$ cat src/rtl/switch_debounce.sv
// Switch input conditioning: two-flop synchroniser, shared sample tick and
// per-bit tick-sampled debounce, with a sticky change mask for software.

module switch_debounce_bit #(
    parameter int STABLE_CNT = 4
) (
    input  logic clock,
    input  logic reset,
    input  logic tick,
    input  logic level,
    output logic state,
    output logic accept
);
    localparam int CW = $clog2(STABLE_CNT + 1);
    localparam logic [CW-1:0] CNT_LAST = CW'(STABLE_CNT - 1);

    logic [CW-1:0] cnt;

    // Accepted on the tick that completes a run of differing samples.
    assign accept = tick && (level != state) && (cnt == CNT_LAST);

    always_ff @(posedge clock or posedge reset) begin
        if (reset) begin
            cnt   <= '0;
            state <= 1'b0;
        end else if (tick) begin
            if (level == state) begin
                cnt <= '0;
            end else if (cnt == CNT_LAST) begin
                cnt   <= '0;
                state <= level;
            end else begin
                cnt <= cnt + 1'b1;
            end
        end
    end
endmodule

module switch_debounce #(
    parameter int WIDTH      = 24,
    parameter int TICK_DIV   = 23000,
    parameter int STABLE_CNT = 4
) (
    input  logic             clock,
    input  logic             reset,
    input  logic [WIDTH-1:0] switch_raw,
    input  logic             clear_changes,
    output logic [WIDTH-1:0] switch_out,
    output logic [WIDTH-1:0] changed_mask,
    output logic             change_pulse,
    output logic             sample_tick
);
    localparam int PW = $clog2(TICK_DIV);
    localparam logic [PW-1:0] PCNT_LAST = PW'(TICK_DIV - 1);

    logic [WIDTH-1:0] sync1;
    logic [WIDTH-1:0] sync2;
    logic [WIDTH-1:0] set_bits;
    logic [PW-1:0]    pcnt;

    always_ff @(posedge clock or posedge reset) begin
        if (reset) begin
            sync1 <= '0;
            sync2 <= '0;
        end else begin
            sync1 <= switch_raw;
            sync2 <= sync1;
        end
    end

    // Tick is registered so it is high the cycle after the wrap point.
    always_ff @(posedge clock or posedge reset) begin
        if (reset) begin
            pcnt        <= '0;
            sample_tick <= 1'b0;
        end else begin
            sample_tick <= (pcnt == PCNT_LAST);
            pcnt        <= (pcnt == PCNT_LAST) ? '0 : pcnt + 1'b1;
        end
    end

    for (genvar i = 0; i < WIDTH; i++) begin : g_bit
        switch_debounce_bit #(
            .STABLE_CNT(STABLE_CNT)
        ) u_bit (
            .clock  (clock),
            .reset  (reset),
            .tick   (sample_tick),
            .level  (sync2[i]),
            .state  (switch_out[i]),
            .accept (set_bits[i])
        );
    end

    // Newly set bits win over a simultaneous clear.
    always_ff @(posedge clock or posedge reset) begin
        if (reset) begin
            changed_mask <= '0;
            change_pulse <= 1'b0;
        end else begin
            changed_mask <= (changed_mask & ~{WIDTH{clear_changes}}) | set_bits;
            change_pulse <= |set_bits;
        end
    end
endmodule

$ cat config.mk
export PLATFORM = ihp-sg13g2
export DESIGN_NAME = switch_debounce
export DESIGN_NICKNAME = d
export VERILOG_FILES = /design/src/rtl/switch_debounce.sv
export SDC_FILE = /design/constraint.sdc
export NUM_CORES = 1
export LEC_CHECK = 0
export BUFFER_PORTS_ARGS = -buffer_cell sg13g2_buf_2
export CAP_MARGIN = 20
export CORE_MARGIN = 17
export CORE_UTILIZATION = 38
export DETAILED_ROUTE_END_ITERATION = 10
export PLACE_DENSITY = 0.58
export SYNTH_ARGS = -nofsm -noshare
export SYNTH_HDL_FRONTEND = slang
export SYNTH_SLANG_ARGS = --single-unit
$ cat constraint.sdc
create_clock -name clock -period 3.9 [get_ports clock]
set_input_delay 0.195 -clock clock [delete_from_list [all_inputs] [get_ports clock]]
set_output_delay 0.195 -clock clock [all_outputs]
set_load 0.01 [all_outputs]
$ cat ihp-sg13g2_excerpts/config.mk
# Some lines of ihp-sg13g2/config.mk
# The design's config.mk overrides what is set with ?=.
export DONT_USE_CELLS += \
sg13g2_lgcp_1 \
sg13g2_sighold \
sg13g2_slgcp_1 \
sg13g2_dfrbp_2
export IO_PLACER_V ?= Metal2
export IO_PLACER_H ?= Metal3
export CORE_MARGIN ?= 17.5
export PLACE_DENSITY ?= 0.65
export MIN_ROUTING_LAYER    ?= Metal2
export MAX_ROUTING_LAYER    ?= Metal5
$ cat ihp-sg13g2_excerpts/tech.lef
# Some lines of ihp-sg13g2/lef/sg13g2_tech.lef
LAYER Metal1
  TYPE ROUTING ;
  DIRECTION HORIZONTAL ;
  PITCH 0.42 ;
  WIDTH 0.16 ;
END Metal1
LAYER Metal2
  TYPE ROUTING ;
  DIRECTION VERTICAL ;
  PITCH 0.48 ;
  WIDTH 0.20 ;
END Metal2
LAYER Metal3
  TYPE ROUTING ;
  DIRECTION HORIZONTAL ;
  PITCH 0.42 ;
  WIDTH 0.20 ;
END Metal3
LAYER Metal4
  TYPE ROUTING ;
  DIRECTION VERTICAL ;
  PITCH 0.48 ;
  WIDTH 0.20 ;
END Metal4
LAYER Metal5
  TYPE ROUTING ;
  DIRECTION HORIZONTAL ;
  PITCH 0.42 ;
  WIDTH 0.20 ;
END Metal5
# Some lines of ihp-sg13g2/lef/sg13g2_stdcell.lef
SITE CoreSite
  CLASS CORE ;
  SIZE 0.48 BY 3.78 ;
END CoreSite
$ cat ihp-sg13g2_excerpts/setRC.tcl
# Some lines of ihp-sg13g2/setRC.tcl
# Resistance in kohm and capacitance in pF, per um of wire. Final timing uses extracted values instead.
set_layer_rc -layer Metal2 -resistance 2.53519E-03 -capacitance 1.69121E-04
set_layer_rc -layer Metal3 -resistance 1.54329E-03 -capacitance 1.82832E-04
set_layer_rc -layer Metal4 -resistance 6.31424E-04 -capacitance 1.66454E-04
set_layer_rc -layer Metal5 -resistance 6.84051E-04 -capacitance 8.57431E-05
set_wire_rc -signal -resistance 2.07259E-03 -capacitance 1.73072E-04
set_wire_rc -clock -resistance 2.48603E-03 -capacitance 1.44812E-04
$ cat ihp-sg13g2_excerpts/cells.lib
/* Excerpt of the cell library that the flow read, with its values unchanged. It holds, for a
   selection of cell families, the type with the most total area after synthesis (run 1). Some cells
   of the worst setup path after layout (run 1) are included. Delay tables are given for some arcs
   of that path, cut to the rows and columns near its slews and loads. Of an arc's conditions, only
   those that set its delay on the path are kept. The other tables are samples, cut to their first
   index points. Other cells, attributes and tables are omitted. */
/* ihp-sg13g2/lib/sg13g2_stdcell_typ_1p20V_25C.lib */
library (sg13g2_stdcell_typ_1p20V_25C) {
  delay_model : table_lookup;
  capacitive_load_unit (1,pf);
  leakage_power_unit : "1pW";
  time_unit : "1ns";
  voltage_unit : "1V";
  nom_temperature : 25;
  nom_voltage : 1.2;
  operating_conditions (sg13g2_stdcell_typ_1p20V_25C) {
    process : 1;
    temperature : 25;
    voltage : 1.2;
  }
  power_lut_template (POWER_7x7ds1) {
    variable_1 : input_transition_time;
    variable_2 : total_output_net_capacitance;
  }
  lu_table_template (TIMING_DELAY_7x7ds1) {
    variable_1 : input_net_transition;
    variable_2 : total_output_net_capacitance;
  }
  power_lut_template (passive_POWER_7x1ds1) {
    variable_1 : input_transition_time;
  }
  cell (sg13g2_and2_1) {
    area : 9.072;
    cell_leakage_power : 137.61;
    pin (X) {
      direction : "output";
      function : "(A*B)";
      max_capacitance : 0.3;
    }
    pin (A) {
      direction : "input";
      capacitance : 0.00254256;
      rise_capacitance : 0.00254437;
      fall_capacitance : 0.00254074;
    }
    pin (B) {
      direction : "input";
      capacitance : 0.00253612;
      rise_capacitance : 0.0025895;
      fall_capacitance : 0.00248274;
    }
  }
  cell (sg13g2_buf_1) {
    area : 7.2576;
    pin (X) {
      direction : "output";
      function : "A";
      max_capacitance : 0.3;
      timing () {
        related_pin : "A";
        timing_sense : positive_unate;
        timing_type : combinational;
        cell_rise (TIMING_DELAY_7x7ds1) {
          index_1 ("0.0186, 0.0966, 0.174, 0.3294, 0.6408");
          index_2 ("0.0234, 0.039, 0.0648, 0.108");
          values ( \
            "0.115315, 0.158891, 0.230819, 0.350969", \
            "0.149228, 0.192875, 0.26469, 0.385024", \
            "0.170779, 0.214343, 0.286279, 0.406452", \
            "0.202704, 0.246186, 0.317797, 0.437829", \
            "0.249008, 0.292117, 0.363637, 0.483223" \
          );
        }
      }
    }
    pin (A) {
      direction : "input";
      capacitance : 0.00226339;
      rise_capacitance : 0.00229273;
      fall_capacitance : 0.00223405;
    }
  }
  cell (sg13g2_dfrbpq_1) {
    area : 48.9888;
    cell_leakage_power : 510.516;
    pin (Q) {
      direction : "output";
      function : "IQ";
      max_capacitance : 0.3;
      timing () {
        related_pin : "CLK";
        timing_sense : non_unate;
        timing_type : rising_edge;
        cell_rise (TIMING_DELAY_7x7ds1) {
          index_1 ("0.0186, 0.0966");
          index_2 ("0.001, 0.0234");
          values ( \
            "0.156312, 0.221556", \
            "0.193883, 0.259702" \
          );
        }
      }
    }
    pin (CLK) {
      direction : "input";
      capacitance : 0.00276968;
      rise_capacitance : 0.00296935;
      fall_capacitance : 0.00253673;
      internal_power () {
        rise_power (passive_POWER_7x1ds1) {
          index_1 ("0.0186, 0.0966, 0.174");
          values ( \
            "0.0110468, 0.0106605, 0.0106869" \
          );
        }
      }
    }
    pin (D) {
      direction : "input";
      capacitance : 0.00141962;
      rise_capacitance : 0.00140953;
      fall_capacitance : 0.00142972;
    }
    pin (RESET_B) {
      direction : "input";
      capacitance : 0.00508666;
      rise_capacitance : 0.00509659;
      fall_capacitance : 0.00507838;
    }
    ff (IQ,IQN) {
      clear : "RESET_B'";
      clocked_on : "CLK";
      next_state : "D";
    }
  }
  cell (sg13g2_mux2_1) {
    area : 18.144;
    cell_leakage_power : 246.339;
    pin (X) {
      direction : "output";
      function : "(!S*A0)+(S*A1)";
      max_capacitance : 0.3;
      timing () {
        related_pin : "S";
        timing_sense : negative_unate;
        timing_type : combinational;
        when : "(A0 * !A1)";
        cell_fall (TIMING_DELAY_7x7ds1) {
          index_1 ("0.0966, 0.174, 0.3294, 0.6408");
          index_2 ("0.001, 0.0234");
          values ( \
            "0.171992, 0.237997", \
            "0.193266, 0.259153", \
            "0.223782, 0.289763", \
            "0.268417, 0.334422" \
          );
        }
      }
      internal_power () {
        related_pin : "S";
        rise_power (POWER_7x7ds1) {
          index_1 ("0.0186, 0.0966");
          index_2 ("0.001, 0.0234, 0.039");
          values ( \
            "0.00907677, 0.00945737, 0.00948487", \
            "0.00898543, 0.00934673, 0.00940513" \
          );
        }
      }
    }
    pin (A0) {
      direction : "input";
      capacitance : 0.00278055;
      rise_capacitance : 0.00282301;
      fall_capacitance : 0.00273808;
    }
    pin (A1) {
      direction : "input";
      capacitance : 0.00288461;
      rise_capacitance : 0.0029269;
      fall_capacitance : 0.00284232;
    }
    pin (S) {
      direction : "input";
      capacitance : 0.00505031;
      rise_capacitance : 0.00509659;
      fall_capacitance : 0.00500403;
    }
  }
  cell (sg13g2_nand3b_1) {
    area : 12.7008;
    pin (Y) {
      direction : "output";
      function : "!(!A_N*B*C)";
      max_capacitance : 0.3;
      timing () {
        related_pin : "C";
        timing_sense : negative_unate;
        timing_type : combinational;
        cell_fall (TIMING_DELAY_7x7ds1) {
          index_1 ("0.0186, 0.0966, 0.174");
          index_2 ("0.001, 0.0234");
          values ( \
            "0.0602347, 0.196311", \
            "0.0852217, 0.226951", \
            "0.10193, 0.253028" \
          );
        }
      }
    }
    pin (A_N) {
      direction : "input";
      capacitance : 0.00222256;
      rise_capacitance : 0.00225252;
      fall_capacitance : 0.00219259;
    }
    pin (B) {
      direction : "input";
      capacitance : 0.00297309;
      rise_capacitance : 0.00307879;
      fall_capacitance : 0.00286738;
    }
    pin (C) {
      direction : "input";
      capacitance : 0.00298984;
      rise_capacitance : 0.00311115;
      fall_capacitance : 0.00286853;
    }
  }
  cell (sg13g2_nor3_1) {
    area : 9.072;
    pin (Y) {
      direction : "output";
      function : "!(A+B+C)";
      max_capacitance : 0.3;
      timing () {
        related_pin : "C";
        timing_sense : negative_unate;
        timing_type : combinational;
        cell_rise (TIMING_DELAY_7x7ds1) {
          index_1 ("0.0966, 0.174");
          index_2 ("0.001, 0.0234, 0.039");
          values ( \
            "0.079928, 0.28532, 0.42247", \
            "0.0963977, 0.315647, 0.452484" \
          );
        }
      }
    }
    pin (A) {
      direction : "input";
      capacitance : 0.00301098;
      rise_capacitance : 0.00297013;
      fall_capacitance : 0.00305182;
    }
    pin (B) {
      direction : "input";
      capacitance : 0.00302226;
      rise_capacitance : 0.00301265;
      fall_capacitance : 0.00303188;
    }
    pin (C) {
      direction : "input";
      capacitance : 0.00289876;
      rise_capacitance : 0.00297618;
      fall_capacitance : 0.00282134;
    }
  }
  cell (sg13g2_o21ai_1) {
    area : 9.072;
    cell_leakage_power : 126.64;
    pin (Y) {
      direction : "output";
      function : "!((A1+A2)*B1)";
      max_capacitance : 0.3;
    }
    pin (A1) {
      direction : "input";
      capacitance : 0.00337155;
      rise_capacitance : 0.00346418;
      fall_capacitance : 0.00327892;
    }
    pin (A2) {
      direction : "input";
      capacitance : 0.0033406;
      rise_capacitance : 0.00352754;
      fall_capacitance : 0.00315366;
    }
    pin (B1) {
      direction : "input";
      capacitance : 0.00320963;
      rise_capacitance : 0.00329962;
      fall_capacitance : 0.00311964;
    }
  }
  cell (sg13g2_xnor2_1) {
    area : 14.5152;
    cell_leakage_power : 194.767;
    pin (Y) {
      direction : "output";
      function : "!(A^B)";
      max_capacitance : 0.3;
    }
    pin (A) {
      direction : "input";
      capacitance : 0.00562179;
      rise_capacitance : 0.00565498;
      fall_capacitance : 0.0055886;
    }
    pin (B) {
      direction : "input";
      capacitance : 0.00508831;
      rise_capacitance : 0.00510961;
      fall_capacitance : 0.00506701;
    }
  }
}
Word-level counts from Yosys, hierarchy flattened
Cells that the tools add are included.

operators by class
  reductions and logical operators = 73
  bitwise operators = 27
  equal/unequal tests = 73
  add/sub/neg operators = 25
  mux-type cells = 49

operator list
  operator               number
  $mux 3                 48
  $add 3x1->3 const B    24
  $eq 3x2->1 const B     24
  $reduce_and 3->1       24
  $logic_and 1x1->1      48
  $and 24x24->24         1
  $eq 1x1->1             24
  $ne 1x1->1             24
  $not 1->1              24
  $not 24->24            1
  $or 24x24->24          1
  $reduce_or 24->1       1
  $add 15x1->15 const B  1
  $eq 15x15->1 const B   1
  $mux 15                1

word-level totals
  bits in registers = 185
  output and inout bits = 50
  logic and storage cells = 301
  input port bits = 27

Logic depth before layout (Yosys ltp)
Gate-level depths: netlist (run 1).

  depth after elaboration = 4
  depth in mapped cells = 7
  depth with buffers taken out = 5

Hierarchy
Synthesis (run 1) repeated with hierarchy kept, for this count alone.

unflattened totals
  cell total of the unflattened synthesis = 639
  area, all modules = 13858.3 µm²

modules (own cells, without submodules)
  module               area an instance (µm²)  times used  sequential area each (µm²)  cells each
  switch_debounce_bit  353.8                   24          196.0                       19
  switch_debounce      5367.0                  1           4360.0                      183

Least setup slack after synthesis (run 1)
Ideal clock, no wire load.

  path kind = register -> register
  from = register pcnt[6]
  to = register pcnt[11]
  buffers on the path = 1
  clock period less this slack = 1153 ps
  data arrival time = 1022 ps
  required time = 3769 ps
  library setup time = 131 ps
  stages on the path, launching flop included = 7
  path slack = 2747 ps
  cell sequence = dfrbpq_1 and3_1 buf_8 nand3_1 or4_1 nor4_2 nor2_1

between the ends
  cells in the longest elaborated chain, start to end = 2
  elaborated cells between the ends (all ways) = 3
  classes of those cells = add/sub: 1; eq/ne: 1; mux: 1

ends and longest elaborated chain
  element                                               line  RTL
  start: declaration                                    59    logic [PW-1:0] pcnt;
  start signal: assignment                              78    pcnt <= (pcnt == PCNT_LAST) ? '0 : pcnt + 1'b1;
  $add 15x1->15 / $eq 15x15->1 (equally long branches)  78
  $mux 15 *                                             78

Every way passes the cells marked *; elsewhere a longest branch is shown, timed or not.
A chain may end at the register's enable or synchronous reset.

Worst setup path in the final report (run 1)
  from = register sample_tick
  to = register g_bit[12].u_bit.state

between the ends
  cells in the longest elaborated chain, start to end = 1

ends and longest elaborated chain
  element                     line  RTL
  start: declaration          51    output logic sample_tick
  start signal: assignment    77    sample_tick <= (pcnt == PCNT_LAST);
  $reduce_and 3->1 (no line)  --
  end signal: assignment      31    state <= level;
  end: declaration            11    output logic state,

Every way passes these cells.

Cells and area after synthesis (run 1), for the excerpt's cell types
cells by type
  library cell                   number  total area (µm²)
  dfrbpq_1                       185     9062.9
  mux2_1                         46      834.6
  o21ai_1                        70      635.0
  xnor2_1                        31      450.0
  and2_1                         47      426.4
  buf_1                          37      268.5
  nor3_1                         22      199.6
  nand3b_1                       12      152.4
  types not in the excerpt (17)  186     1640.2
  total                          636     13669.7

Cell delays on the worst setup path of the routed design (run 1)
With extracted wires. A load is pins plus wire; the timer also models wire resistance, so a delay can differ from the table's value at that load.

start of the path
  path kind = register -> register
  clock arrival at the launching flip-flop = 0.3642 ns

arcs
  library cell  pins    edge in and out  input wire delay (ns)  input slew (ns)  fanout  load capacitance (pF)  cell delay (ns)
  dfrbpq_1      CLK->Q  rise->rise       0.0000                 0.0265           4       0.0166                 0.2056
  buf_1         A->X    rise->rise       0.0001                 0.0754           8       0.0387                 0.1823
  buf_1         A->X    rise->rise       0.0005                 0.1629           8       0.0421                 0.2193
  buf_1         A->X    rise->rise       0.0010                 0.1769           7       0.0334                 0.1992
  buf_1         A->X    rise->rise       0.0005                 0.1424           8       0.0397                 0.2072
  nand3b_1      C->Y    rise->fall       0.0005                 0.1672           2       0.0094                 0.1567
  nor3_1        C->Y    fall->rise       0.0001                 0.1090           3       0.0156                 0.2181
  mux2_1        S->X    rise->fall       0.0002                 0.2300           1       0.0037                 0.2123

end of the path
  data arrival time = 1.9678 ns
  required time = 4.1606 ns
  path slack = 2.1928 ns

==> results of run 1 <==
worst min-delay path: stages:
cell and delay [ns]:
buf_2 0.08, nand2b_1 0.07, nand2b_1 0.04
per-stage QoR:
step,power (W),util (%)
after floorplan,0.00265,-
after global placement,0.00266,41.1
after detailed placement,0.00266,41.1
after CTS,0.00449,46.6
after global routing,0.00458,46.6
final,0.00446,46.6
cell type report:
cell class	count	area, sq um	area share [%]
clock buffers	49	1500	9.22
multi-input cells	368	4060	24.8
flip-flops and latches	185	9060	55.5
repair buffers	149	1440	8.80
clock inverters	7	38.1	0.233
inverters	41	223	1.37
per-layer routing:
layer,up-vias,wire (microns)
Metal5,-,0
Metal4,0,183
Metal3,54,9220
Metal2,2256,12400
Metal1,2593,-
worst paths after layout:
path	cells after the start	slack [ns]	end
worst max-delay path	7	2.19	g_bit[12].u_bit.state
worst min-delay path	3	0.05	changed_mask[10]
worst max register to register	7	2.19	g_bit[12].u_bit.state
worst min register to register	0	0.19	sync2[6]
max in group asynchronous	7	2.65	g_bit[4].u_bit.state
min in group asynchronous	2	0.17	sync1[0]
cells in the final DEF (no fill, tap or decap):
cell | Yosys | final
a21o_1 | 10 | 10
nand2_1 | 29 | 29
and3_1 | 3 | 3
nand4_1 | 7 | 7
mux2_1 | 46 | 46
buf_16 | 0 | 16
o21ai_1 | 70 | 70
nor3_1 | 22 | 22
buf_8 | 1 | 33
xnor2_1 | 31 | 31
nor2_1 | 24 | 24
nand3_1 | 7 | 7
and2_1 | 47 | 47
a21oi_1 | 6 | 6
or4_1 | 11 | 11
dfrbpq_1 | 185 | 185
buf_2 | 4 | 76
and4_1 | 1 | 1
buf_1 | 37 | 49
nor4_2 | 1 | 1
dlygate4sd3_1 | 0 | 24
nand2b_1 | 26 | 26
inv_1 | 41 | 48
xor2_1 | 7 | 7
nand3b_1 | 12 | 12
nor2b_1 | 4 | 4
nor4_1 | 4 | 4
flip-flops by register name, summed over array words and instances, names as in the netlist:
signal / count
sync1: 24
g_bit.u_bit.state: 24
pcnt: 15
sync2: 24
change_pulse: 1
g_bit.u_bit.cnt: 72
changed_mask: 24
sample_tick: 1
kinds of logic after synthesis:
| group | Yosys count |
|---|---|
| flops | 185 |
| simple gates | 198 |
| buf+inv | 83 |
| compound gates | 86 |
| xor+xnor | 38 |
| mux | 46 |
where the power goes:
| part | internal, W | switching (W) |
|---|---|---|
| registers | 0.00257 | 0.00000637 |
| logic | 0.0000327 | 0.0000406 |
| clock network | 0.00122 | 0.000585 |
| total | 0.00383 | 0.000632 |
timing repair:
| action | 4_1_cts | 5_1_grt |
|---|---|---|
| setup buffers | 0 | 0 |
| hold buffers | 24 | 0 |
| gates resized for setup | 0 | 0 |
| endpoints found under the hold margin | 24 | 0 |
==> metrics.cfg, run 1 <==
[run_status]
status=finished, violations left
violations=fanout limit

[timing]
fin_skew_ns=0.0152
worst_pin_slew_ns=0.354
fin_crit_ns=1.71
fanout_violations=1
period_share_pct=43.8
hold_violations=0
fmax_ghz=0.586
fin_setup_tns_ns=0
setup_viol=0
whs_ns=0.0546
rsz0062_at_grt=no
relSlewSlack_pct=85.9
layout_setup_ws_ns=2.19
slew_violations=0

[finish]
fillerInstances=1953
num-nets-final=821
area_delta_synth_final_pct=19.4
n_antenna_cell=0
final_layout_size_suffix_gt1_share_pct=15.8
stdcell_count=799
final_area_sq_um=16300

[setup_path]
worstPathCellList=buf_1, buf_1, buf_1, buf_1, nand3b_1, nor3_1, mux2_1
cp_max_fo=8
crit_required_ns=4.16
critPathBufInv=4
cp-start-kind=register
crit_path_frequent_cell=buf_1
worstSetupPathType=reg2reg
crit_slowest_cell=buf_1
cp-end-kind=register
cp.arrival_ns=1.97
cpPeakStageDelay_ns=0.22
crit_family=buffers and inverters
cp-startpoint=sample_tick
r2r_start=sample_tick

[pwr]
p_per_area_nw_per_um2=273
p_leak_nw=1290
vdd_drop_max_mv=2.79

[synth]
yosys-top-cells-count=dfrbpq_1, o21ai_1, and2_1
yosysTopAreaCell=dfrbpq_1
synth.area.mux_share_pct=6.11
synth_comb_area_leader=simple AND/OR/NAND/NOR gates
synth_top_area_share_pct=66.3
synth-compound-area-share_pct=5.97
postSynthAreaPerCell_sq_um=21.5
yosysMostFrequentCell=dfrbpq_1
synth_area_leaders=dfrbpq_1, mux2_1, o21ai_1
ys.flop_type=dfrbpq_1
synthesis.instances=636
synth-warning-count=1
synth_simple_gate_area_share_pct=13.6
synth-seq-area-share_pct=66.3
synthXorXnorAreaFrac_pct=4.04
netlist-cell-type-count=25
synth_seq_cells=185
syn-num-nets=663
synth_area_sq_um=13700

[detailed_routing]
firstDrtPassIters=4
ant_nets=0
drtIter0Drc=134
routed_wl_microns=21800
wl_per_cell_microns=27.3
drc_errors=0
vias=4903
post_drt_via_cell_ratio=6.14

[die]
nWellTaps=0
initial_core_util_pct=39.0
fp.coreArea_sq_um=35000
die-width_microns=224
fp.dieH_microns=224
ios=77
die-area_sq_um=50000
row_count=49

[place]
place_congestion=0.476
placed_area_sq_um=14400
dpl.hpwl_microns=16000
place_ws_ns=2.14
dpl.cell_count=719
io_buffers=76

[clock_network]
numCtsBuffers=49
root_buffer=buf_8
clk_latency_ns=0.38
htree_levels=5
cts.clk_slew.worst_paths_ns=0.03
cts.sinks=185
clk_path_buf_depth=3
cts_tree=done

[global_route]
grt_usage_pct=5.92
grt_first_pass_wirelength_microns=35000
grt_use_metal3_pct=9.15
busiest_layer=Metal2
antenna_found_initial=0
use_metal2_pct=15.2
first_global_vias=5313
grt_overflow=0
grt_max_degree=17
metal4_usage_pct=0

[worst_hold_path]
worstHoldPathType=in2reg
hold_path.startpoint=clear_changes

[flow_run]
maxCapViolations=0

Power figures use the tool's default switching activity.
==> run 2, diff against run 1 <==
ABC_AREA = 1   (was default)
PLACE_DENSITY = 0.61   (was 0.58)
clock period = 1.4 ns   (was 3.9 ns; I/O delays follow)
==> metrics.cfg, run 2 <==
[synth]
synth_area_leaders=dfrbpq_1, a21oi_1, inv_1
synth_top_area_share_pct=69.6  ; +3.3 points
synthesis.instances=630  ; -0.94%
synth-warning-count=1  ; unchanged
yosys-top-cells-count=dfrbpq_1, inv_1, a21oi_1
netlist-cell-type-count=22  ; -12%
postSynthAreaPerCell_sq_um=20.7  ; -3.8%
synthXorXnorAreaFrac_pct=3.23  ; -0.80 points
syn-num-nets=657  ; -0.90%
synth-seq-area-share_pct=69.6  ; +3.3 points
ys.flop_type=dfrbpq_1
yosysTopAreaCell=dfrbpq_1
synth_area_sq_um=13000  ; -4.7%
synth.area.mux_share_pct=3.34  ; -2.8 points
synth-compound-area-share_pct=6.91  ; +0.94 points
yosysMostFrequentCell=dfrbpq_1
synth_seq_cells=185  ; unchanged
synth_comb_area_leader=simple AND/OR/NAND/NOR gates
synth_simple_gate_area_share_pct=11.0  ; -2.5 points

[die]
row_count=48  ; -2.0%
die-area_sq_um=48000  ; -4.0%
ios=77  ; unchanged
die-width_microns=219  ; -2.0%
initial_core_util_pct=38.9  ; -0.17 points
fp.dieH_microns=219  ; -2.0%
fp.coreArea_sq_um=33500  ; -4.3%
nWellTaps=0  ; unchanged

[global_route]
grt_first_pass_wirelength_microns=33400  ; -4.4%
grt_max_degree=17  ; unchanged
first_global_vias=5118  ; -3.7%
grt_overflow=0  ; unchanged
grt_usage_pct=5.92  ; about the same
antenna_found_initial=0  ; unchanged

[detailed_routing]
dr_wl_metal3_microns=8840  ; -4.1%
wl_per_cell_microns=25.7  ; -5.7%
vias=4734  ; -3.4%
wl_metal2_microns=11800  ; -5.0%
firstDrtPassIters=4  ; unchanged
post_drt_via_cell_ratio=5.83  ; -5.0%
metal4_length_microns=284  ; +55%
drtIter0Drc=190  ; +42%
ant_nets=0  ; unchanged
drc_errors=0  ; unchanged
routed_wl_microns=20900  ; -4.1%

[pwr]
p_leak_nw=1220  ; -5.4%
vdd_drop_max_mv=14.4  ; +420%
p_per_area_nw_per_um2=778  ; +180%

[timing]
rsz0062_at_grt=no
fin_crit_ns=1.24  ; -0.462 ns
fin_skew_ns=0.00362  ; -0.0116 ns
period_share_pct=88.9  ; +45 points
fmax_ghz=0.803  ; +37%
setup_viol=0  ; unchanged
fanout_violations=1  ; unchanged
relSlewSlack_pct=86.7  ; +0.81 points
slew_violations=0  ; unchanged
hold_violations=0  ; unchanged
layout_setup_ws_ns=0.155  ; -2.04 ns
worst_pin_slew_ns=0.334  ; -0.0202 ns
fin_setup_tns_ns=0  ; unchanged

[finish]
n_antenna_cell=0  ; unchanged
layout_common_cells=dfrbpq_1, inv_1, buf_2
final_layout_size_suffix_gt1_share_pct=17.1  ; +1.3 points
area_delta_synth_final_pct=22.1
final_area_sq_um=15900  ; -2.6%
largest_register_ff_count=72  ; unchanged
num-nets-final=834  ; +1.6%
regMostFlops=g_bit.u_bit.cnt
fin_util_pct=47.4  ; +0.84 points
final_common_cell=dfrbpq_1

[setup_path]
cp.arrival_ns=1.49  ; -0.48 ns
cp-end-kind=register
r2r_cells=6  ; -1
worstSetupPathType=reg2reg
cp-startpoint=sample_tick
crit_required_ns=1.65  ; -2.51 ns
cp_max_fo=8  ; unchanged
r2r_slack_ns=0.16  ; -2.04 ns
cp-start-kind=register
r2r_end=g_bit[16].u_bit.state
r2r_start=sample_tick

[clock_network]
clk_path_buf_depth=3  ; unchanged
cts_tree=done
cts.sinks=185  ; unchanged
clk_latency_ns=0.37  ; about the same
root_buffer=buf_8
cts_setup_buffers=0  ; unchanged
htree_levels=5  ; unchanged
numCtsBuffers=49  ; unchanged
cts.clk_slew.worst_paths_ns=0.03  ; about the same

[place]
place_congestion=0.483  ; +1.5%
place_ws_ns=0.139  ; -2.00 ns
io_buffers=76  ; unchanged
dpl.hpwl_microns=15900  ; -0.67%
placed_area_sq_um=13900  ; -3.1%

[worst_hold_path]
worstHoldPathType=in2reg
min_delay_worst_endpoint=sync1[2]
whs_path_depth=2  ; -1
hold_path.startpoint=switch_raw[2]

[flow_run]
maxCapViolations=0  ; unchanged

[run_status]
status=finished, violations left
violations=fanout limit

run 2: per-layer routing:
metal   GRT usage (%)  vias up  part of all wire, %
Metal1              -     2541                    -
Metal2           15.0     2138                   56
Metal3           9.23       55                   42
Metal4         0.0822        0                  1.4
Metal5              0        -                    0
run 2: stage by stage:
step,instances,total power [W],hold slack [ns]
6_report,812,0.0124,0.165
5_1_grt,812,0.0127,0.137
4_1_cts,812,0.0124,0.141
3_5_place_dp,730,0.00740,0.161
3_3_place_gp,730,0.00739,0.161
2_1_floorplan,630,0.00732,0.102
run 2: timing repair:
action                                  in CTS  in global routing
hold buffers                                26                  0
endpoints found under the setup margin       0                  0
resized for setup                            0                  0
hold endpoints to repair                    29                  0
run 2: where the power goes:
| part | internal [W] | switching, W | total, W |
|---|---|---|---|
| Clock | 0.00340 | 0.00159 | 0.00500 |
| Combinational | 0.0000869 | 0.000110 | 0.000197 |
| Sequential | 0.00716 | 0.0000186 | 0.00718 |
| Total | 0.0107 | 0.00172 | 0.0124 |
run 2: how the worst max path moves through the flow:
stage,to,slack (ns),depth (start not counted)
after global placement,change_pulse,0.17,7
after global routing,change_pulse,0.004,7
after detailed placement,change_pulse,0.14,7
after CTS,change_pulse,0.13,7
final,g_bit[16].u_bit.state,0.16,6
after floorplan,pcnt[14],0.25,7
run 2: area by class of cell:
cell class	count	area, sq um
sequential	185	9060
fill	1852	17600
timing repair buffer	161	1590
clock inverter	7	38.1
inverter	94	517
multi-input combinational	316	3200
clock buffer	49	1500
run 2: logic make-up after synthesis:
kind of cell	count (synthesis)
AND/OR/NAND/NOR	167
XOR/XNOR	29
flip-flops	185
AO/OA/AOI/OAI	96
buffers and inverters	129
multiplexers	24
run 2: worst max-delay path, cell delays in order (launching register included):
cell      delay (ns)
dfrbpq_1        0.26
buf_8           0.13
buf_2           0.09
nand2_1         0.10
nor4_1          0.24
buf_1           0.15
mux2_1          0.17
==> run 3, diff against run 2 <==
ABC_AREA = default   (was 1)
BUFFER_PORTS_ARGS = default   (was -buffer_cell sg13g2_buf_2)
DONT_BUFFER_PORTS = 1   (was default)
PLACE_DENSITY = 0.58   (was 0.61)
==> metrics.cfg, run 3 (synthesized netlist as in run 1, its figures left out) <==
[run_status]
status=finished, violations left
violations=fanout limit

[pwr]
p_per_area_nw_per_um2=781  ; +0.33%
switching_share_pct=14.1  ; +0.21 points
vdd_drop_max_mv=7.47  ; -48%
power.internal_w=0.0106  ; about the same
power_frac_clock_pct=40.5  ; about the same
p_switching_w=0.00175  ; +1.7%
sequentialPowerShare_pct=57.9  ; about the same
pwr-share-comb_pct=1.6  ; about the same
p_leak_nw=1310  ; +7.6%

[worst_hold_path]
worstHoldPathType=in2reg
whs_path_depth=1  ; -1

[clock_network]
clk_path_buf_depth=3  ; unchanged
numCtsBuffers=49  ; unchanged
cts_tree=done
clk_latency_ns=0.37  ; about the same
htree_levels=5  ; unchanged
cts.clk_slew.worst_paths_ns=0.03  ; about the same
root_buffer=buf_8
cts.sinks=185  ; unchanged

[finish]
largest_register_ff_count=72  ; unchanged
final_layout_size_suffix_gt1_share_pct=9.42  ; -7.7 points
final_common_cell=dfrbpq_1
n_antenna_cell=0  ; unchanged
num-nets-final=765  ; -8.3%
regMostFlops=g_bit.u_bit.cnt
area_delta_synth_final_pct=16.2
fillerInstances=1955  ; +5.6%
layout_common_cells=dfrbpq_1, o21ai_1, buf_1
fin_util_pct=45.4  ; -2.1 points

[timing]
slew_violations=0  ; unchanged
layout_setup_ws_ns=0.129  ; -0.0263 ns
setup_viol=0  ; unchanged
worst_pin_slew_ns=0.381  ; +0.0477 ns
fanout_violations=1  ; unchanged
fin_crit_ns=1.27  ; +0.0263 ns
rsz0062_at_grt=no
hold_violations=0  ; unchanged
fmax_ghz=0.787  ; -2.1%
period_share_pct=90.8  ; +1.9 points
whs_ns=0.0882  ; -0.0770 ns
fin_skew_ns=0.0101  ; +0.00653 ns
relSlewSlack_pct=84.8  ; -1.9 points

[detailed_routing]
wl_metal2_microns=12500  ; +6.5%
drc_errors=0  ; unchanged
post_drt_via_cell_ratio=6.38  ; +9.4%
firstDrtPassIters=4  ; unchanged
metal4_length_microns=266  ; -6.3%
routed_wl_microns=22400  ; +7.1%
ant_nets=0  ; unchanged
wl_per_cell_microns=30.1  ; +17%
drtIter0Drc=156  ; -18%
vias=4741  ; +0.15%
dr_wl_metal3_microns=9580  ; +8.4%

[global_route]
grt_first_pass_wirelength_microns=34800  ; +4.2%
grt_overflow=0  ; unchanged
busiest_layer=Metal2
grt_max_degree=25  ; +8
use_metal2_pct=15.4  ; +0.38 points
first_global_vias=5057  ; -1.2%
grt_use_metal3_pct=9.27  ; +0.045 points
antenna_found_initial=0  ; unchanged
metal4_usage_pct=0  ; -0.082 points
grt_usage_pct=5.99  ; +0.070 points

[setup_path]
crit_cells=6  ; unchanged
cp_max_fo=4  ; -4
crit_family=simple AND/OR/NAND/NOR gates
worstPathCellList=xnor2_1, or4_1, nand4_1, nor4_1, buf_1, nand4_1
critPathBufInv=1  ; -2
crit_required_ns=1.64  ; about the same
crit_slowest_cell=dfrbpq_1
crit_path_frequent_cell=nand4_1
r2r_slack_ns=0.13  ; -0.03 ns
cpPeakStageDelay_ns=0.23  ; -0.03 ns
r2r_start=g_bit[1].u_bit.state
r2r_end=change_pulse
cp-end-kind=register
cp-start-kind=register
cp-startpoint=g_bit[1].u_bit.state
worstSetupPathType=reg2reg
cp.arrival_ns=1.51  ; +0.02 ns
r2r_cells=6  ; unchanged
crit_end=change_pulse

[die]
fp.coreArea_sq_um=35000  ; +4.5%
die-area_sq_um=50000  ; +4.2%
fp.dieH_microns=224  ; +2.1%
row_count=49  ; +2.1%
die-width_microns=224  ; +2.1%
initial_core_util_pct=39.0  ; +0.17 points
nWellTaps=0  ; unchanged
ios=77  ; unchanged

[place]
io_buffers=0  ; -100%
place_ws_ns=-0.0177  ; -0.156 ns
dpl.hpwl_microns=16200  ; +2.3%
place_congestion=0.477  ; -1.3%

[flow_run]
maxCapViolations=0  ; unchanged

==> run 3: worst min-delay path by stage <==
stage                         startpoint        end  slack [ns]
after CTS                 switch_raw[12]  sync1[12]        0.06
after detailed placement   switch_raw[6]   sync1[6]        0.10
after global routing      switch_raw[16]  sync1[16]        0.04
after global placement    switch_raw[23]  sync1[23]        0.10
final                     switch_raw[16]  sync1[16]        0.09
after floorplan            switch_raw[0]   sync1[0]        0.10
==> run 3: power by group through the flow <==
stage	Clock, W	Combinational, W	Sequential [W]
after floorplan	0	0.0000948	0.00724
after global placement	0	0.000137	0.00724
after detailed placement	0	0.000144	0.00724
after CTS	0.00509	0.000199	0.00718
after global routing	0.00531	0.000219	0.00718
final	0.00502	0.000197	0.00718
==> run 3: area by class of cell <==
type                            count  area (sq um)  share of cell area, %
Sequential cell                   185          9060                   57.0
Multi-Input combinational cell    368          4110                   25.8
Clock buffer                       49          1500                   9.47
Timing Repair Buffer               93           945                   5.95
Inverter                           41           230                   1.45
Clock inverter                      7          38.1                  0.240
==> run 3: worst reg2reg max path: stages, from the launching register on <==
cell	delay, ns
dfrbpq_1	0.23
xnor2_1	0.20
or4_1	0.19
nand4_1	0.19
nor4_1	0.17
buf_1	0.10
nand4_1	0.07
==> run 3: what timing repair did <==
action | in CTS | in global routing
hold endpoints to repair | 56 | 0
cloned | 0 | 0
endpoints found under the setup margin | 1 | 10
setup buffers | 0 | 0
resized for setup | 2 | 8
hold buffers | 26 | 0
==> run 3: stage by stage <==
stage / power, W / cells / setup TNS [ns] / instance area (sq um)
final: 0.0124 / 743 / 0 / 15900
after global routing: 0.0127 / 743 / 0 / 15900
after CTS: 0.0125 / 739 / 0 / 15800
after detailed placement: 0.00738 / 657 / -0.0177 / 13800
after global placement: 0.00738 / 657 / 0 / 13800
after floorplan: 0.00733 / 636 / 0 / 13700
==> run 3: routing by layer <==
metal | vias to the layer above | part of all wire, %
Metal3 | 51 | 43
Metal2 | 2212 | 56
Metal5 | - | 0
Metal1 | 2478 | -
Metal4 | 0 | 1.2
